`src/rtl/cache_line_ram_pkg.sv`:
```
// Shared types and defaults for the cache line store: geometry and flush FSM encodings.
// Latency: n/a (declarations only).
// Backpressure: n/a.
package cache_line_ram_pkg;

    localparam int CACHE_IDX_W  = 4;
    localparam int CACHE_LINE_W = 64;

    typedef enum logic [1:0] {
        CRAM_IDLE  = 2'd0,
        CRAM_FLUSH = 2'd1,
        CRAM_DONE  = 2'd2
    } cram_state_e;

    // Byte-strobe count for a line of the given bit width.
    function automatic int line_nb(input int width);
        return width / 8;
    endfunction

endpackage

```
`src/rtl/cache_line_ram_if.sv`:
```
// Request/response bundle between a cache controller (master) and one way's line store (slave).
// Latency: n/a (wiring only).
// Backpressure: master may only issue rreq/wen/flush_req while ready is high.
interface cache_line_ram_if
    import cache_line_ram_pkg::*;
#(
    parameter int IDX_W = CACHE_IDX_W,
    parameter int WIDTH = CACHE_LINE_W
) ();
    localparam int NB = line_nb(WIDTH);

    logic             ready;
    logic             rreq;
    logic [IDX_W-1:0] rindex;
    logic             rvalid;
    logic             rhit;
    logic [WIDTH-1:0] rdata;
    logic             wen;
    logic [IDX_W-1:0] windex;
    logic [NB-1:0]    wstrb;
    logic [WIDTH-1:0] wdata;
    logic             flush_req;
    logic             flush_done;

    modport master (
        input  ready, rvalid, rhit, rdata, flush_done,
        output rreq, rindex, wen, windex, wstrb, wdata, flush_req
    );

    modport slave (
        output ready, rvalid, rhit, rdata, flush_done,
        input  rreq, rindex, wen, windex, wstrb, wdata, flush_req
    );
endinterface

```
`src/rtl/cache_byte_merge.sv`:
```
// Byte-granular merge: strobed bytes from new_line, the rest from old_line.
// Latency: combinational.
// Backpressure: none.
module cache_byte_merge #(
    parameter int WIDTH = 64
) (
    input  logic [WIDTH-1:0]   old_line,
    input  logic [WIDTH-1:0]   new_line,
    input  logic [WIDTH/8-1:0] strb,
    output logic [WIDTH-1:0]   merged
);
    always_comb begin
        merged = old_line;
        for (int i = 0; i < WIDTH / 8; i++) begin
            if (strb[i]) merged[8*i +: 8] = new_line[8*i +: 8];
        end
    end
endmodule

```
`src/rtl/cache_line_ram.sv`:
```
// One cache way's data/valid store: byte-strobed writes, registered read, flush sequencer.
// Latency: read 1 cycle; flush DEPTH+1 cycles of ready=0. CACHE_RAM_BYPASS_EN forwards same-index writes to reads.
// Backpressure: ready low during FLUSH/DONE; requests presented then are dropped, owner must retry.
module cache_line_ram
    import cache_line_ram_pkg::*;
#(
    parameter int IDX_W = CACHE_IDX_W,
    parameter int WIDTH = CACHE_LINE_W
) (
    input logic             clk,
    input logic             rstn,
    cache_line_ram_if.slave bus
);
    localparam int DEPTH = 1 << IDX_W;

    cram_state_e      state_q, state_d;
    logic [IDX_W-1:0] cnt_q, cnt_d;
    logic [DEPTH-1:0] valid_q, valid_d;
    logic             rvalid_q, rvalid_d;
    logic             rhit_q, rhit_d;
    logic [WIDTH-1:0] rdata_q, rdata_d;
    logic [WIDTH-1:0] mem_q [DEPTH];

    logic             ready;
    logic             rd_acc;
    logic             wr_acc;
    logic             fl_acc;
    logic [WIDTH-1:0] wr_line;

    assign ready  = (state_q == CRAM_IDLE);
    assign rd_acc = ready & bus.rreq;
    assign wr_acc = ready & bus.wen;
    assign fl_acc = ready & bus.flush_req;

    // Shared by the write path and the same-index read bypass.
    cache_byte_merge #(.WIDTH(WIDTH)) u_merge (
        .old_line (mem_q[bus.windex]),
        .new_line (bus.wdata),
        .strb     (bus.wstrb),
        .merged   (wr_line)
    );

    always_comb begin
        state_d = state_q;
        cnt_d   = cnt_q;
        valid_d = valid_q;
        if (wr_acc) valid_d[bus.windex] = 1'b1;
        unique case (state_q)
            CRAM_IDLE: begin
                if (fl_acc) begin
                    state_d = CRAM_FLUSH;
                    cnt_d   = '0;
                end
            end
            CRAM_FLUSH: begin
                valid_d[cnt_q] = 1'b0;
                if (cnt_q == IDX_W'(DEPTH - 1)) begin
                    state_d = CRAM_DONE;
                    cnt_d   = '0;
                end else begin
                    cnt_d = cnt_q + 1'b1;
                end
            end
            CRAM_DONE: state_d = CRAM_IDLE;
            default:   state_d = CRAM_IDLE;
        endcase
    end

    // Array is sampled before this edge's write, so reads are read-before-write unless bypassed.
    always_comb begin
        rvalid_d = rd_acc;
        rhit_d   = rhit_q;
        rdata_d  = rdata_q;
        if (rd_acc) begin
            rdata_d = mem_q[bus.rindex];
            rhit_d  = valid_q[bus.rindex];
`ifdef CACHE_RAM_BYPASS_EN
            if (wr_acc && (bus.windex == bus.rindex)) begin
                rdata_d = wr_line;
                rhit_d  = 1'b1;
            end
`endif
        end
    end

    always_ff @(posedge clk or negedge rstn) begin
        if (!rstn) begin
            state_q  <= CRAM_IDLE;
            cnt_q    <= '0;
            valid_q  <= '0;
            rvalid_q <= 1'b0;
            rhit_q   <= 1'b0;
            rdata_q  <= '0;
        end else begin
            state_q  <= state_d;
            cnt_q    <= cnt_d;
            valid_q  <= valid_d;
            rvalid_q <= rvalid_d;
            rhit_q   <= rhit_d;
            rdata_q  <= rdata_d;
        end
    end

    always_ff @(posedge clk) begin
        if (wr_acc) mem_q[bus.windex] <= wr_line;
    end

    assign bus.ready      = ready;
    assign bus.rvalid     = rvalid_q;
    assign bus.rhit       = rhit_q;
    assign bus.rdata      = rdata_q;
    assign bus.flush_done = (state_q == CRAM_DONE);
endmodule
```
`src/flat_wrapper.sv`:
```
// flat-port wrapper written by rule: the top's interface ports become plain ports
module cache_line_ram_flat import cache_line_ram_pkg::*;
#(
    parameter int IDX_W = CACHE_IDX_W,
    parameter int WIDTH = CACHE_LINE_W
)
  (clk, rstn, bus_ready, bus_rvalid, bus_rhit, bus_rdata, bus_flush_done, bus_rreq, bus_rindex, bus_wen, bus_windex, bus_wstrb, bus_wdata, bus_flush_req);
  cache_line_ram_if #(.IDX_W(IDX_W), .WIDTH(WIDTH)) bus_i ();
  input logic clk;
  input logic rstn;
  output wire logic [$bits(bus_i.ready)-1:0] bus_ready;
  output wire logic [$bits(bus_i.rvalid)-1:0] bus_rvalid;
  output wire logic [$bits(bus_i.rhit)-1:0] bus_rhit;
  output wire logic [$bits(bus_i.rdata)-1:0] bus_rdata;
  output wire logic [$bits(bus_i.flush_done)-1:0] bus_flush_done;
  input wire logic [$bits(bus_i.rreq)-1:0] bus_rreq;
  input wire logic [$bits(bus_i.rindex)-1:0] bus_rindex;
  input wire logic [$bits(bus_i.wen)-1:0] bus_wen;
  input wire logic [$bits(bus_i.windex)-1:0] bus_windex;
  input wire logic [$bits(bus_i.wstrb)-1:0] bus_wstrb;
  input wire logic [$bits(bus_i.wdata)-1:0] bus_wdata;
  input wire logic [$bits(bus_i.flush_req)-1:0] bus_flush_req;
  assign bus_ready = bus_i.ready;
  assign bus_rvalid = bus_i.rvalid;
  assign bus_rhit = bus_i.rhit;
  assign bus_rdata = bus_i.rdata;
  assign bus_flush_done = bus_i.flush_done;
  assign bus_i.rreq = bus_rreq;
  assign bus_i.rindex = bus_rindex;
  assign bus_i.wen = bus_wen;
  assign bus_i.windex = bus_windex;
  assign bus_i.wstrb = bus_wstrb;
  assign bus_i.wdata = bus_wdata;
  assign bus_i.flush_req = bus_flush_req;
  cache_line_ram #(.IDX_W(IDX_W), .WIDTH(WIDTH)) u_core (.clk(clk), .rstn(rstn), .bus(bus_i));
endmodule
```
`config.mk`:
```
export PLATFORM = ihp-sg13g2
export DESIGN_NAME = cache_line_ram_flat
export DESIGN_NICKNAME = d
export VERILOG_FILES = /design/src/rtl/cache_line_ram_pkg.sv /design/src/rtl/cache_line_ram_if.sv /design/src/rtl/cache_byte_merge.sv /design/src/rtl/cache_line_ram.sv /design/src/flat_wrapper.sv
export SDC_FILE = /design/constraint.sdc
export NUM_CORES = 1
export LEC_CHECK = 0
export BUFFER_PORTS_ARGS = -buffer_cell sg13g2_buf_2
export CORE_ASPECT_RATIO = 0.8
export CORE_MARGIN = 17
export CORE_UTILIZATION = 39
export DETAILED_ROUTE_END_ITERATION = 8
export PLACE_DENSITY = 0.6
export SLEW_MARGIN = 20
export SYNTH_ARGS = -nofsm -noshare
export SYNTH_HDL_FRONTEND = slang
export SYNTH_SLANG_ARGS = --single-unit
```
`constraint.sdc`:
```
create_clock -name clk -period 3.15 [get_ports clk]
set_input_delay 0.7875 -clock clk [delete_from_list [all_inputs] [get_ports clk]]
set_output_delay 0.7875 -clock clk [all_outputs]
set_load 0.05 [all_outputs]
```
`ihp-sg13g2_excerpts/config.mk`:
```
# Excerpt of ihp-sg13g2/config.mk
# A value set with ?= is a default, which the design's own settings replace.
export DONT_USE_CELLS += \
sg13g2_lgcp_1 \
sg13g2_sighold \
sg13g2_slgcp_1 \
sg13g2_dfrbp_2
export IO_PLACER_V ?= Metal2
export IO_PLACER_H ?= Metal3
export CORE_MARGIN ?= 17.5
export PLACE_DENSITY ?= 0.65
export MIN_ROUTING_LAYER    ?= Metal2
export MAX_ROUTING_LAYER    ?= Metal5
```
`ihp-sg13g2_excerpts/tech.lef`:
```
# Excerpt of ihp-sg13g2/lef/sg13g2_tech.lef
LAYER Metal1
  TYPE ROUTING ;
  DIRECTION HORIZONTAL ;
  PITCH 0.42 ;
  WIDTH 0.16 ;
END Metal1
LAYER Metal2
  TYPE ROUTING ;
  DIRECTION VERTICAL ;
  PITCH 0.48 ;
  WIDTH 0.20 ;
END Metal2
LAYER Metal3
  TYPE ROUTING ;
  DIRECTION HORIZONTAL ;
  PITCH 0.42 ;
  WIDTH 0.20 ;
END Metal3
LAYER Metal4
  TYPE ROUTING ;
  DIRECTION VERTICAL ;
  PITCH 0.48 ;
  WIDTH 0.20 ;
END Metal4
LAYER Metal5
  TYPE ROUTING ;
  DIRECTION HORIZONTAL ;
  PITCH 0.42 ;
  WIDTH 0.20 ;
END Metal5
# Excerpt of ihp-sg13g2/lef/sg13g2_stdcell.lef
SITE CoreSite
  CLASS CORE ;
  SIZE 0.48 BY 3.78 ;
END CoreSite
```
`ihp-sg13g2_excerpts/setRC.tcl`:
```
# Excerpt of ihp-sg13g2/setRC.tcl
# kohm/um and pF/um, for estimates until the routed wires are extracted.
set_layer_rc -layer Metal2 -resistance 2.53519E-03 -capacitance 1.69121E-04
set_layer_rc -layer Metal3 -resistance 1.54329E-03 -capacitance 1.82832E-04
set_layer_rc -layer Metal4 -resistance 6.31424E-04 -capacitance 1.66454E-04
set_layer_rc -layer Metal5 -resistance 6.84051E-04 -capacitance 8.57431E-05
set_wire_rc -signal -resistance 2.07259E-03 -capacitance 1.73072E-04
set_wire_rc -clock -resistance 2.48603E-03 -capacitance 1.44812E-04
```
`ihp-sg13g2_excerpts/cells.lib`:
```
/* Parts of the Liberty data used for synthesis and timing (excerpt, values as in the source). It
   holds, for a selection of cell families, the type with the most instances after synthesis of run
   1. It also covers part of the worst setup path after layout of run 1. Some of that path's arcs
   have their delay table, with only the index points near the path's slews and loads. Where several
   tables fit an arc's edges, the slowest sets its delay; tables that set no delay on this path are
   left out. Other cells, attributes and tables are omitted. */
/* ihp-sg13g2/lib/sg13g2_stdcell_typ_1p20V_25C.lib */
library (sg13g2_stdcell_typ_1p20V_25C) {
  delay_model : table_lookup;
  capacitive_load_unit (1,pf);
  leakage_power_unit : "1pW";
  time_unit : "1ns";
  voltage_unit : "1V";
  nom_temperature : 25;
  nom_voltage : 1.2;
  operating_conditions (sg13g2_stdcell_typ_1p20V_25C) {
    process : 1;
    temperature : 25;
    voltage : 1.2;
  }
  lu_table_template (TIMING_DELAY_7x7ds1) {
    variable_1 : input_net_transition;
    variable_2 : total_output_net_capacitance;
  }
  cell (sg13g2_a22oi_1) {
    area : 10.8486;
    pin (Y) {
      direction : "output";
      function : "!((A1*A2)+(B1*B2))";
      timing () {
        related_pin : "B2";
        timing_sense : negative_unate;
        timing_type : combinational;
        when : "(A1 * !A2)";
        cell_fall (TIMING_DELAY_7x7ds1) {
          index_1 ("0.6408, 1.263");
          index_2 ("0.001, 0.0234, 0.039");
          values ( \
            "0.1207, 0.346919, 0.449692", \
            "0.156251, 0.466003, 0.601299" \
          );
        }
      }
    }
    pin (A1) {
      direction : "input";
      capacitance : 0.00310361;
      rise_capacitance : 0.00308057;
      fall_capacitance : 0.00312665;
    }
    pin (A2) {
      direction : "input";
      capacitance : 0.00309569;
      rise_capacitance : 0.00314706;
      fall_capacitance : 0.00304433;
    }
    pin (B1) {
      direction : "input";
      capacitance : 0.00303787;
      rise_capacitance : 0.00317505;
      fall_capacitance : 0.0029007;
    }
    pin (B2) {
      direction : "input";
      capacitance : 0.00301539;
      rise_capacitance : 0.00307879;
      fall_capacitance : 0.002952;
    }
  }
  cell (sg13g2_buf_2) {
    area : 9.072;
    pin (X) {
      direction : "output";
      function : "A";
      timing () {
        related_pin : "A";
        timing_sense : positive_unate;
        timing_type : combinational;
        cell_fall (TIMING_DELAY_7x7ds1) {
          index_1 ("0.0186, 0.0966");
          index_2 ("0.001, 0.0468, 0.078, 0.1296");
          values ( \
            "0.0610477, 0.122568, 0.157706, 0.215185", \
            "0.0973287, 0.160149, 0.195372, 0.252816" \
          );
        }
      }
    }
    pin (A) {
      direction : "input";
      capacitance : 0.00261926;
      rise_capacitance : 0.002663;
      fall_capacitance : 0.00257552;
    }
  }
  cell (sg13g2_dfrbpq_1) {
    area : 48.9888;
    cell_leakage_power : 510.516;
    pin (Q) {
      direction : "output";
      function : "IQ";
    }
    pin (CLK) {
      direction : "input";
      capacitance : 0.00276968;
      rise_capacitance : 0.00296935;
      fall_capacitance : 0.00253673;
    }
    pin (D) {
      direction : "input";
      capacitance : 0.00141962;
      rise_capacitance : 0.00140953;
      fall_capacitance : 0.00142972;
    }
    pin (RESET_B) {
      direction : "input";
      capacitance : 0.00508666;
      rise_capacitance : 0.00509659;
      fall_capacitance : 0.00507838;
    }
    ff (IQ,IQN) {
      clear : "RESET_B'";
      clocked_on : "CLK";
      next_state : "D";
    }
  }
  cell (sg13g2_mux2_1) {
    area : 18.144;
    cell_leakage_power : 246.339;
    pin (X) {
      direction : "output";
      function : "(!S*A0)+(S*A1)";
    }
    pin (A0) {
      direction : "input";
      capacitance : 0.00278055;
      rise_capacitance : 0.00282301;
      fall_capacitance : 0.00273808;
    }
    pin (A1) {
      direction : "input";
      capacitance : 0.00288461;
      rise_capacitance : 0.0029269;
      fall_capacitance : 0.00284232;
    }
    pin (S) {
      direction : "input";
      capacitance : 0.00505031;
      rise_capacitance : 0.00509659;
      fall_capacitance : 0.00500403;
    }
  }
  cell (sg13g2_nand2b_1) {
    area : 9.072;
    pin (Y) {
      direction : "output";
      function : "!(!A_N*B)";
      timing () {
        related_pin : "A_N";
        timing_sense : positive_unate;
        timing_type : combinational;
        cell_fall (TIMING_DELAY_7x7ds1) {
          index_1 ("0.0186, 0.0966, 0.174");
          index_2 ("0.039, 0.0648, 0.108, 0.18");
          values ( \
            "0.222765, 0.32854, 0.505194, 0.799829", \
            "0.25572, 0.361616, 0.538731, 0.83314", \
            "0.276001, 0.381948, 0.558875, 0.853438" \
          );
        }
      }
    }
    pin (A_N) {
      direction : "input";
      capacitance : 0.00224218;
      rise_capacitance : 0.0022721;
      fall_capacitance : 0.00221226;
    }
    pin (B) {
      direction : "input";
      capacitance : 0.00302537;
      rise_capacitance : 0.00314371;
      fall_capacitance : 0.00290704;
    }
  }
  cell (sg13g2_nor2_1) {
    area : 7.2576;
    cell_leakage_power : 82.9235;
    pin (Y) {
      direction : "output";
      function : "!(A+B)";
      timing () {
        related_pin : "B";
        timing_sense : negative_unate;
        timing_type : combinational;
        cell_rise (TIMING_DELAY_7x7ds1) {
          index_1 ("0.3294, 0.6408");
          index_2 ("0.0648, 0.108");
          values ( \
            "0.54924, 0.798443", \
            "0.682432, 0.944948" \
          );
        }
      }
    }
    pin (A) {
      direction : "input";
      capacitance : 0.00304068;
      rise_capacitance : 0.00301218;
      fall_capacitance : 0.00306918;
    }
    pin (B) {
      direction : "input";
      capacitance : 0.00291906;
      rise_capacitance : 0.00299277;
      fall_capacitance : 0.00284534;
    }
  }
}
```
## The excerpt's cells in the synthesized netlist of run 1

Instances and area:

| cell | count | total area (um2) |
|---|---|---|
| mux2_1 | 1225 | 22226.4 |
| dfrbpq_1 | 1112 | 54475.5 |
| nor2_1 | 195 | 1415.2 |
| buf_2 | 84 | 762.0 |
| a22oi_1 | 25 | 271.2 |
| nand2b_1 | 4 | 36.3 |
| other types (23) | 978 | 16200.8 |
| total | 3623 | 95387.5 |

## Worst setup path after layout of run 1, arc by arc

Extracted parasitics: loads include the wires, and delays are computed at the effective capacitance, not at the whole load.

| launch | value |
|---|---|
| path type | input to register |
| input arrival | 0.7875 ns |

Arc by arc:

| cell | pins | edges | input wire delay (ns) | input transition (ns) | output load (pF) | arc delay (ns) | arrival at the output (ns) |
|---|---|---|---|---|---|---|---|
| buf_2 | A->X | fall->fall | 0.0001 | 0.0002 | 0.0585 | 0.1254 | 0.9130 |
| nand2b_1 | A_N->Y | fall->fall | 0.0027 | 0.0979 | 0.0800 | 0.4231 | 1.3388 |
| nor2_1 | B->Y | fall->rise | 0.0011 | 0.4562 | 0.1022 | 0.8219 | 2.1618 |
| a22oi_1 | B2->Y | rise->fall | 0.0040 | 0.8614 | 0.0325 | 0.4555 | 2.6212 |
| nand3_1 | C->Y | fall->rise | 0.0014 | 0.3627 | 0.0030 | 0.1181 | 2.7407 |

| end of the path | value |
|---|---|
| arrival time | 2.7407 ns |
| required time | 3.4299 ns |
| path slack | 0.6892 ns |

==> results of run 1 <==
==> layer usage <==
metal	routed length, um	track usage [%]	vias to the layer above	share of wire, %
Metal1	-	-	15640	-
Metal2	90840	18.18	13870	48
Metal3	95250	16.01	215	51
Metal4	1930	0.1228	6	1.0
Metal5	245	0.03725	-	0.13
==> power breakdown <==
group	internal (mW)	switching, mW
logic	2.09	2.12
registers	22.5	0.855
clock network	9.19	4.51
total	33.8	7.48
==> worst max-delay path, stage by stage <==
cell and delay [ns]:
buf_2 0.13, nand2b_1 0.42, nor2_1 0.82, a22oi_1 0.46, nand3_1 0.12
==> cell usage after synthesis (all sizes together) <==
library cell	n	area (um^2)
nand3	25	226.8
a21oi	73	662.3
and2	4	36.29
buf	422	5815
nor2b	6	54.43
mux4	171	6516
tiehi	1	7.258
or2	3	27.22
a21o	2	25.40
nand4	1	10.89
nand2b	5	50.80
or3	1	12.70
nor4	44	479.0
o21ai	49	444.5
nor3	4	36.29
mux2	1225	22230
a22oi	25	271.2
nor2	318	2754
a221oi	42	609.6
dfrbpq	1112	54480
inv	8	43.55
nand2	82	602.4
==> cells by family after synthesis <==
| kind of cell | count (synthesis) |
|---|---|
| other cells | 1 |
| flops | 1112 |
| simple gates | 493 |
| mux | 1396 |
| compound gates | 191 |
| buf+inv | 430 |
==> cell usage in the layout, fill, tap and decap left out, types with 8 or more instances in the layout <==
cell,count
mux2_1,1225
dfrbpq_1,1112
tiehi,1024
buf_1,311
buf_16,199
nor2_1,195
buf_2,194
mux4_1,171
nor2_2,123
nand2_1,80
a21oi_1,73
o21ai_1,49
nor4_1,44
a221oi_1,42
nand3_1,25
a22oi_1,25
inv_1,8
==> cell type report <==
class                   instances  area [um^2]
clock buffers                 199         9027
tie cells                    1024         7432
inverters                       8        43.55
fillers                     13420       132000
repair buffers                517         4255
multi-input cells            2080        35050
flip-flops and latches       1112        54480
==> worst max-delay path by stage <==
stage                            to          start  slack [ns]
6_report       u_core.bus.rdata[31]  bus_rindex[2]        0.69
5_1_grt        u_core.bus.rdata[61]  bus_rindex[2]        0.65
4_1_cts        u_core.bus.rdata[31]  bus_rindex[2]        0.79
3_5_place_dp   u_core.bus.rdata[31]  bus_rindex[2]        0.24
3_3_place_gp   u_core.bus.rdata[31]  bus_rindex[2]        0.34
2_1_floorplan   u_core.bus.rdata[0]  bus_rindex[2]        1.31
==> registers in the layout, indices dropped and copies added, names as in the netlist <==
name               cells
u_core.bus.rdata      64
u_core.bus.rhit        1
u_core.bus.rvalid      1
u_core.cnt_q           4
u_core.mem_q        1024
u_core.state_q         2
u_core.valid_q        16
==> flow_summary_export.csv, run 1 <==
group,metric,value,unit
clocking,htree_levels,5,
floorplanning,taps,0,
sta,post-route-min-period,2.461,ns
final_layout,diodes,0,
drt,routed_wirelength,188.3,mm
floorplanning,die-height,476.3,um
global_route,grt_max_degree,17,
drt,via_count,29730,
sta,slew_headroom,65.64,%
drt,drc,0,
sta,drv_slew,0,
clocking,post-cts-setup-buffers,0,
setup_path,startpoint_type,"primary input",
synthesis,synth_cell_types,29,
floorplanning,die_area,0.2796,mm^2
drt,drtIter0Drc,1218,
sta,final-hold-violation-count,0,
synthesis,ys_ff_latch,1112,
setup_path,crit_arrival,2.74,ns
setup_path,required,3.43,ns
sta,holdWs,0.2807,ns
sta,worst_slew_pin_slew,0.8615,ns
clocking,clockBufferDepth,4,
final_layout,fin_area,0.1103,mm^2
synthesis,synth-simple-area-share,4.499,%
floorplanning,die_w,586.9,um
synthesis,synth_area,0.09539,mm^2
place,hpwl,138.6,mm
sta,rsz0062_at_grt,"false",
floorplanning,num_rows,116,
power_and_ir_drop,power,41.30,mW
drt,post_drt_via_cell_ratio,6.019,
drt,dr.pass1.iters,4,
global_route,grt_pass1_wl,272.8,mm
setup_path,critPathCaptureType,"flop",
synthesis,yosys_warnings,1,
global_route,track_usage,8.558,%
sta,drv_fanout,1,
synthesis,syn_inst,3623,
global_route,grt_pass1_vias,33450,
setup_path,path_class,"in2reg",
min_path,min-delay-start,"u_core.valid_q[13]",
min_path,hold_class,"reg2reg",
synthesis,synth-xor-area-share,0,%
setup_path,reg2reg_from,"u_core.state_q[0]",
floorplanning,core,0.2423,mm^2
drt,ant_nets,0,
floorplanning,io_pins,153,
power_and_ir_drop,p_per_area,374.5,mW/mm^2
synthesis,synthMuxAreaShare,30.13,%
setup_path,reg2reg_depth,5,
setup_path,r2r_slack,1.01,ns
clocking,hold_buffers,0,
drt,wl_per_cell,38.11,um
final_layout,instances_no_fill,4940,
sta,finalSetupTns,0,ns
outcome,violations,"fanout limit",
outcome,outcome,"finished, violations left",
flow_run,drv_cap,0,
global_route,antenna_found_initial,2,
power_and_ir_drop,irDropWorstVdd,0.009775,V
setup_path,regToRegEndpoint,"u_core.bus.rdata[31]",
sta,setup_viol,0,
power_and_ir_drop,leakage,8971,nW
place,pre_cts_ws,0.2437,ns
min_path,min_to,"u_core.valid_q[13]",
place,portBuffers,152,
final_layout,utilization,45.52,%
sta,finalClockSkew,0.01720,ns
synthesis,synth-compound-area-share,2.110,%
global_route,grt_overflow_total,0,
sta,postLayoutSetupSlackWorst,0.6892,ns
clocking,numCtsBuffers,188,
final_layout,drive_gt1_share,10.75,%
clocking,cts.repair.resized,0,
synthesis,avgSynthCellArea,26.33,um^2
min_path,hold_path_depth,2,
sta,period_share,78.12,%
place,placed_area,0.1013,mm^2
clocking,cts_sinks,1112,
synthesis,seq_area_frac_synth,57.11,%
place,place.gp.congestion,0.4566,
final_layout,nets,5016,
floorplanning,start_util,39.38,%
clocking,path_clk_slew,0.02,ns
clocking,cts_tree,"built",
place,place_inst,4741,
setup_path,path_max_fanout,8,
clocking,cts-root-buf,"buf_16",
synthesis,synth_comb_area_leader,"multiplexers",
sta,fmax,0.4064,GHz
clocking,clkLatencyLatePin,0.43,ns
final_layout,area_growth,15.61,%
Note: power is estimated with default switching activity, not from simulation.
==> run 2, diff against run 1 <==
--- a/config.mk
+++ b/config.mk
@@ -10,7 +10,7 @@
 export CORE_MARGIN = 17
 export CORE_UTILIZATION = 39
 export DETAILED_ROUTE_END_ITERATION = 8
-export PLACE_DENSITY = 0.6
+export PLACE_DENSITY = 0.62
 export SLEW_MARGIN = 20
 export SYNTH_ARGS = -nofsm -noshare
 export SYNTH_HDL_FRONTEND = slang
==> constraint.sdc (replaced) <==
create_clock -name clk -period 2.15 [get_ports clk]
set_input_delay 0.5375 -clock clk [delete_from_list [all_inputs] [get_ports clk]]
set_output_delay 0.5375 -clock clk [all_outputs]
set_load 0.05 [all_outputs]
==> run 2 against run 1 <==
Effect of this change:
- the flow still finishes with violations (fanout limit)
- wire length down 1.4%
- count of clock-buffer cells in the layout did not move
- register-to-register slack lost 0.79 ns
- sequential power rose by 47%
- die area unchanged
- combinational power is 47% higher
- critical path type is now reg2reg
- final area increased by 1.6%
- largest cell class unchanged
- clock skew is 0.0045 ns higher
==> flow_summary_export.csv, run 2 (synthesis gave the netlist of run 1 again) <==
group,metric,value,unit
global_route,grt_max_degree,17,
setup_path,critPathCaptureType,"flop",
setup_path,required,2.45,ns
setup_path,crit_arrival,2.23,ns
sta,slew_headroom,82.40,%
floorplanning,die_w,586.9,um
clocking,post-cts-setup-buffers,0,
sta,rsz0062_at_grt,"false",
sta,post-route-min-period,1.934,ns
place,pre_cts_ws,-0.03083,ns
setup_path,critical-path-max-stage-delay,0.39,ns
setup_path,crit_path_top_delay_cell,"or2_1",
drt,via_count,30040,
global_route,grt_overflow_total,0,
power_and_ir_drop,p_per_area,540.5,mW/mm^2
global_route,track_usage,8.447,%
power_and_ir_drop,leakage,8923,nW
sta,fmax,0.5170,GHz
sta,setup_viol,0,
clocking,htree_levels,5,
final_layout,drive_gt1_share,13.62,%
place,place.gp.congestion,0.4601,
power_and_ir_drop,irDropWorstVdd,0.01019,V
outcome,violations,"fanout limit",
floorplanning,taps,0,
sta,final-hold-violation-count,0,
clocking,clockBufferDepth,4,
clocking,path_clk_slew,0.02,ns
final_layout,utilization,46.25,%
floorplanning,num_rows,116,
clocking,cts_tree,"built",
sta,finalClockSkew,0.02175,ns
outcome,outcome,"finished, violations left",
floorplanning,start_util,39.38,%
drt,post_drt_via_cell_ratio,5.948,
global_route,grt_pass1_wl,271.0,mm
final_layout,diodes,0,
setup_path,startpoint_type,"flop",
floorplanning,die-height,476.3,um
final_layout,final_cell_mix,"mux2_1, dfrbpq_1, tiehi",
final_layout,nets,5126,
sta,postLayoutSetupSlackWorst,0.2158,ns
sta,drv_slew,0,
clocking,hold_buffers,0,
setup_path,path_common_cell,"nor2_2",
drt,routed_wirelength,185.6,mm
setup_path,path_max_fanout,8,
setup_path,path_class,"reg2reg",
clocking,cts_sinks,1112,
drt,ant_nets,0,
global_route,grt_pass1_vias,33600,
drt,drc,0,
min_path,hold_class,"reg2reg",
floorplanning,io_pins,153,
drt,drtIter0Drc,1123,
drt,dr.pass1.iters,5,
clocking,cts.repair.resized,0,
sta,worst_slew_pin_slew,0.4413,ns
final_layout,top_register,"u_core.mem_q",
flow_run,drv_cap,0,
final_layout,final_common_cell,"mux2_1",
final_layout,largest_register_ffs,1024,
clocking,cts-root-buf,"buf_16",
sta,drv_fanout,1,
global_route,antenna_found_initial,4,
floorplanning,core,0.2423,mm^2
sta,period_share,89.96,%
drt,wl_per_cell,36.76,um
final_layout,area_growth,17.45,%
clocking,clkLatencyLatePin,0.43,ns
setup_path,cp_cell_sequence,"nor2_2 -> nand3_1 -> or2_1 -> buf_2 -> nor2_2 -> mux2_1",
place,portBuffers,152,
floorplanning,die_area,0.2796,mm^2
clocking,numCtsBuffers,188,
place,hpwl,136.9,mm
==> run 2: changes by cell type in the layout (fill, tap and decap cells not counted) <==
cell,previous run,this run
buf_4,5,41
buf_1,311,264
buf_2,194,284
buf_16,199,200
buf_8,7,37
==> run 2: cell type report <==
class,count,area (um^2)
fillers,13250,130200
flip-flops and latches,1112,54480
multi-input cells,2080,35050
clock buffers,199,9027
tie cells,1024,7432
repair buffers,627,6006
inverters,8,43.55
==> run 2: worst paths after layout <==
check,slack (ns),start,endpoint,depth (start not counted)
setup reg to reg,0.22,u_core.state_q[0],u_core.mem_q[3][41],6
setup / recovery,0.22,u_core.state_q[0],u_core.mem_q[3][41],6
max in group asynchronous,1.06,rstn,u_core.state_q[0],3
min in group asynchronous,0.45,rstn,u_core.bus.rdata[43],1
hold reg to reg,0.28,u_core.valid_q[12],u_core.valid_q[12],2
hold / removal,0.28,u_core.valid_q[12],u_core.valid_q[12],2
==> run 2: report_power, final <==
part	internal, mW	total [mW]	switching [mW]
registers	33.0	34.3	1.31
logic	3.15	6.19	3.04
clock network	13.5	20.0	6.56
total	49.6	60.5	10.9
==> run 2: per-layer routing <==
layer / part of all wire [%] / GRT usage [%] / up-vias / routed length (um)
Metal1: - / - / 15830 / -
Metal2: 49 / 18.19 / 13970 / 90390
Metal3: 50 / 15.68 / 230 / 93350
Metal4: 0.96 / 0.06723 / 8 / 1790
Metal5: 0.046 / 0 / - / 85
==> run 2: through the flow <==
stage	hold slack, ns	power, mW	TNS, ns	instances	area [um^2]
finish	0.2835	60.55	0	5050	112000
global placement	0.2722	40.67	-0.007752	4851	103000
global route	0.1901	62.33	0	5050	112000
floorplan	0.2609	38.84	0	4646	102800
detailed placement	0.2745	40.78	-0.03083	4851	103000
CTS	0.1896	60.79	0	5050	112000
==> run 2: worst max-delay path, delay by kind of cell (launching register included) <==
family        cells  cell delay, ns
buf+inv           1            0.25
flops             1            0.24
mux               1            0.23
simple gates      4            1.09
==> run 3, diff against run 2 <==
--- a/config.mk
+++ b/config.mk
@@ -6,7 +6,7 @@
 export NUM_CORES = 1
 export LEC_CHECK = 0
 export BUFFER_PORTS_ARGS = -buffer_cell sg13g2_buf_2
-export CORE_ASPECT_RATIO = 0.8
+export CORE_ASPECT_RATIO = 1.5
 export CORE_MARGIN = 17
 export CORE_UTILIZATION = 39
 export DETAILED_ROUTE_END_ITERATION = 8
==> constraint.sdc (replaced) <==
create_clock -name clk -period 2.15 [get_ports clk]
set_input_delay 0.1075 -clock clk [delete_from_list [all_inputs] [get_ports clk]]
set_output_delay 0.1075 -clock clk [all_outputs]
set_load 0.05 [all_outputs]
==> run 3 against run 2 <==
Effect of this change:
- clock skew is 0.0049 ns higher
- combinational power increased by 1%
- non-clock buffer count did not move
- cell count hardly changed
- utilization about the same
- global-route usage grew 0.24 points
- largest cell class unchanged
- the flow still finishes with violations (fanout limit)
- sequential share of layout area about the same
- critical endpoint is now u_core.mem_q[4][11]
- critical path type unchanged
- sequential power barely moved
==> flow_summary_export.csv, run 3 (synthesis gave the netlist of run 1 again) <==
group,metric,value,unit
global_route,use_metal3,13.90,%
clocking,numCtsBuffers,188,
sta,final-hold-violation-count,0,
setup_path,crit_path_top_delay_cell,"nor2_2",
floorplanning,die_w,437.8,um
global_route,top_usage_layer,"Metal2",
power_and_ir_drop,p_sw_share,18.01,%
floorplanning,die_area,0.2801,mm^2
clocking,cts-root-buf,"buf_16",
setup_path,cp_cell_sequence,"nor2_2 -> nand2_1 -> or3_1 -> buf_1 -> nor2_2 -> mux2_1",
setup_path,startpoint_type,"flop",
sta,finalClockSkew,0.02669,ns
global_route,track_usage,8.684,%
clocking,clockBufferDepth,4,
global_route,grt_overflow_total,0,
flow_run,drv_cap,0,
power_and_ir_drop,intPower,49.64,mW
drt,drc,0,
power_and_ir_drop,p_sw,10.91,mW
setup_path,critical-path-top-delay-family,"simple AND/OR/NAND/NOR gates",
sta,setup_viol,0,
power_and_ir_drop,irDropWorstVdd,0.008463,V
place,placed_area,0.1019,mm^2
floorplanning,taps,0,
floorplanning,core,0.2423,mm^2
power_and_ir_drop,pwr-share-seq,56.5,%
clocking,cts.repair.resized,0,
drt,via_count,30290,
final_layout,drive_gt1_share,11.70,%
final_layout,nets,5126,
clocking,cts_sinks,1112,
global_route,antenna_found_initial,3,
sta,post-route-min-period,1.859,ns
sta,slew_headroom,76.78,%
min_path,hold_class,"in2reg",
floorplanning,io_pins,153,
floorplanning,die-height,639.7,um
outcome,outcome,"finished, violations left",
global_route,grt_pass1_wl,274.9,mm
global_route,grt_pass1_vias,33250,
sta,period_share,86.46,%
sta,holdWs,0.1166,ns
setup_path,reg2reg_from,"u_core.state_q[0]",
final_layout,seq_area,0.05448,mm^2
floorplanning,num_rows,159,
final_layout,top_register,"u_core.mem_q",
final_layout,largest_register_ffs,1024,
setup_path,path_max_fanout,8,
drt,routed_wirelength,190.3,mm
power_and_ir_drop,clkPwrFrac,33.1,%
drt,wl_per_cell,37.68,um
clocking,htree_levels,5,
setup_path,critPathCaptureType,"flop",
setup_path,worst-path-stages,6,
setup_path,cp.buffers_inverters,1,
setup_path,r2r_slack,0.29,ns
setup_path,required,2.44,ns
setup_path,critical-path-max-stage-delay,0.40,ns
sta,worst_slew_pin_slew,0.5823,ns
final_layout,fin_area,0.1121,mm^2
outcome,violations,"fanout limit",
clocking,path_clk_slew,0.02,ns
power_and_ir_drop,power_frac_comb,10.3,%
final_layout,area_growth,17.48,%
floorplanning,start_util,39.36,%
drt,post_drt_via_cell_ratio,5.997,
sta,drv_fanout,1,
final_layout,final_common_cell,"mux2_1",
power_and_ir_drop,p_per_area,540.4,mW/mm^2
clocking,clkLatencyLatePin,0.44,ns
setup_path,path_common_cell,"nor2_2",
global_route,grt_use_metal2,21.45,%
setup_path,regToRegEndpoint,"u_core.mem_q[4][11]",
final_layout,multi_input_area,0.03505,mm^2
place,portBuffers,152,
setup_path,startpoint,"u_core.state_q[0]",
setup_path,crit_arrival,2.15,ns
drt,ant_nets,0,
clocking,cts_tree,"built",
drt,dr.pass1.iters,4,
place,hpwl,140.8,mm
sta,fmax,0.5379,GHz
sta,finalSetupTns,0,ns
global_route,grt_use_metal4,0.04415,%
final_layout,filler_cell_count,13370,
final_layout,final_cell_mix,"mux2_1, dfrbpq_1, tiehi",
drt,drtIter0Drc,1256,
power_and_ir_drop,leakage,8897,nW
setup_path,path_class,"reg2reg",
sta,drv_slew,0,
setup_path,reg2reg_depth,6,
place,place.gp.congestion,0.4695,
setup_path,endpoint,"u_core.mem_q[4][11]",
sta,rsz0062_at_grt,"false",
global_route,grt_max_degree,17,
## run 3: cell types whose count changed in the layout (fill, tap and decap cells not counted)
cell and delta:
buf_2 -56, dlygate4sd3_1 +69, buf_1 +28, buf_8 -22, antennanp +1, buf_4 -19
## run 3: power groups by stage
| stage | registers, mW | logic (mW) | clock network, mW |
|---|---|---|---|
| floorplan | 34.8 | 4.00 | 0 |
| global placement | 34.4 | 6.12 | 0 |
| detailed placement | 34.5 | 6.20 | 0 |
| CTS | 34.3 | 6.33 | 20.2 |
| global route | 34.5 | 6.82 | 21.0 |
| finish | 34.2 | 6.27 | 20.1 |
## run 3: area by class of cell
type | count | share of cell area (%)
Tie cell | 1024 | 6.632
Clock buffer | 199 | 8.055
Timing Repair Buffer | 627 | 5.383
Inverter | 8 | 0.03886
Antenna cell | 1 | 0.004857
Sequential cell | 1112 | 48.61
Multi-Input combinational cell | 2080 | 31.27
## run 3: tightest hold or removal path, cell delays in order
cell and delay [ns]:
buf_2 0.11, o21ai_1 0.16, nand2_1 0.07, o21ai_1 0.04
## run 3: metrics by stage
| step | total power [mW] | setup WS, ns | instances | util [%] |
|---|---|---|---|---|
| floorplan | 38.84 | 0.7056 | 4646 | - |
| CTS | 60.79 | 0.2471 | 5049 | 46.23 |
| global placement | 40.54 | 0.2681 | 4782 | 42.05 |
| global route | 62.31 | 0.1185 | 5050 | 46.24 |
| detailed placement | 40.68 | 0.2495 | 4782 | 42.05 |
| finish | 60.55 | 0.2910 | 5051 | 46.24 |
## run 3: what timing repair did
action / in CTS / in global routing
hold buffers: 68 / 1
hold endpoints to repair: 550 / 3
setup buffers: 0 / 0
## run 3: worst min path at each step
stage,from,slack (ns),cells after the start,endpoint
floorplan,rstn,0.20,0,u_core.bus.rdata[0]
global placement,u_core.valid_q[2],0.27,2,u_core.valid_q[2]
detailed placement,u_core.valid_q[10],0.27,2,u_core.valid_q[10]
CTS,bus_flush_req,0.02,4,u_core.cnt_q[0]
global route,bus_flush_req,0.02,4,u_core.cnt_q[0]
finish,bus_flush_req,0.12,4,u_core.cnt_q[0]
## run 3: metal layers
metal / wire, um / share of wire (%)
Metal2: 105800 / 56
Metal3: 82600 / 43
Metal4: 1908 / 1.0
Metal5: 7 / 0.0037
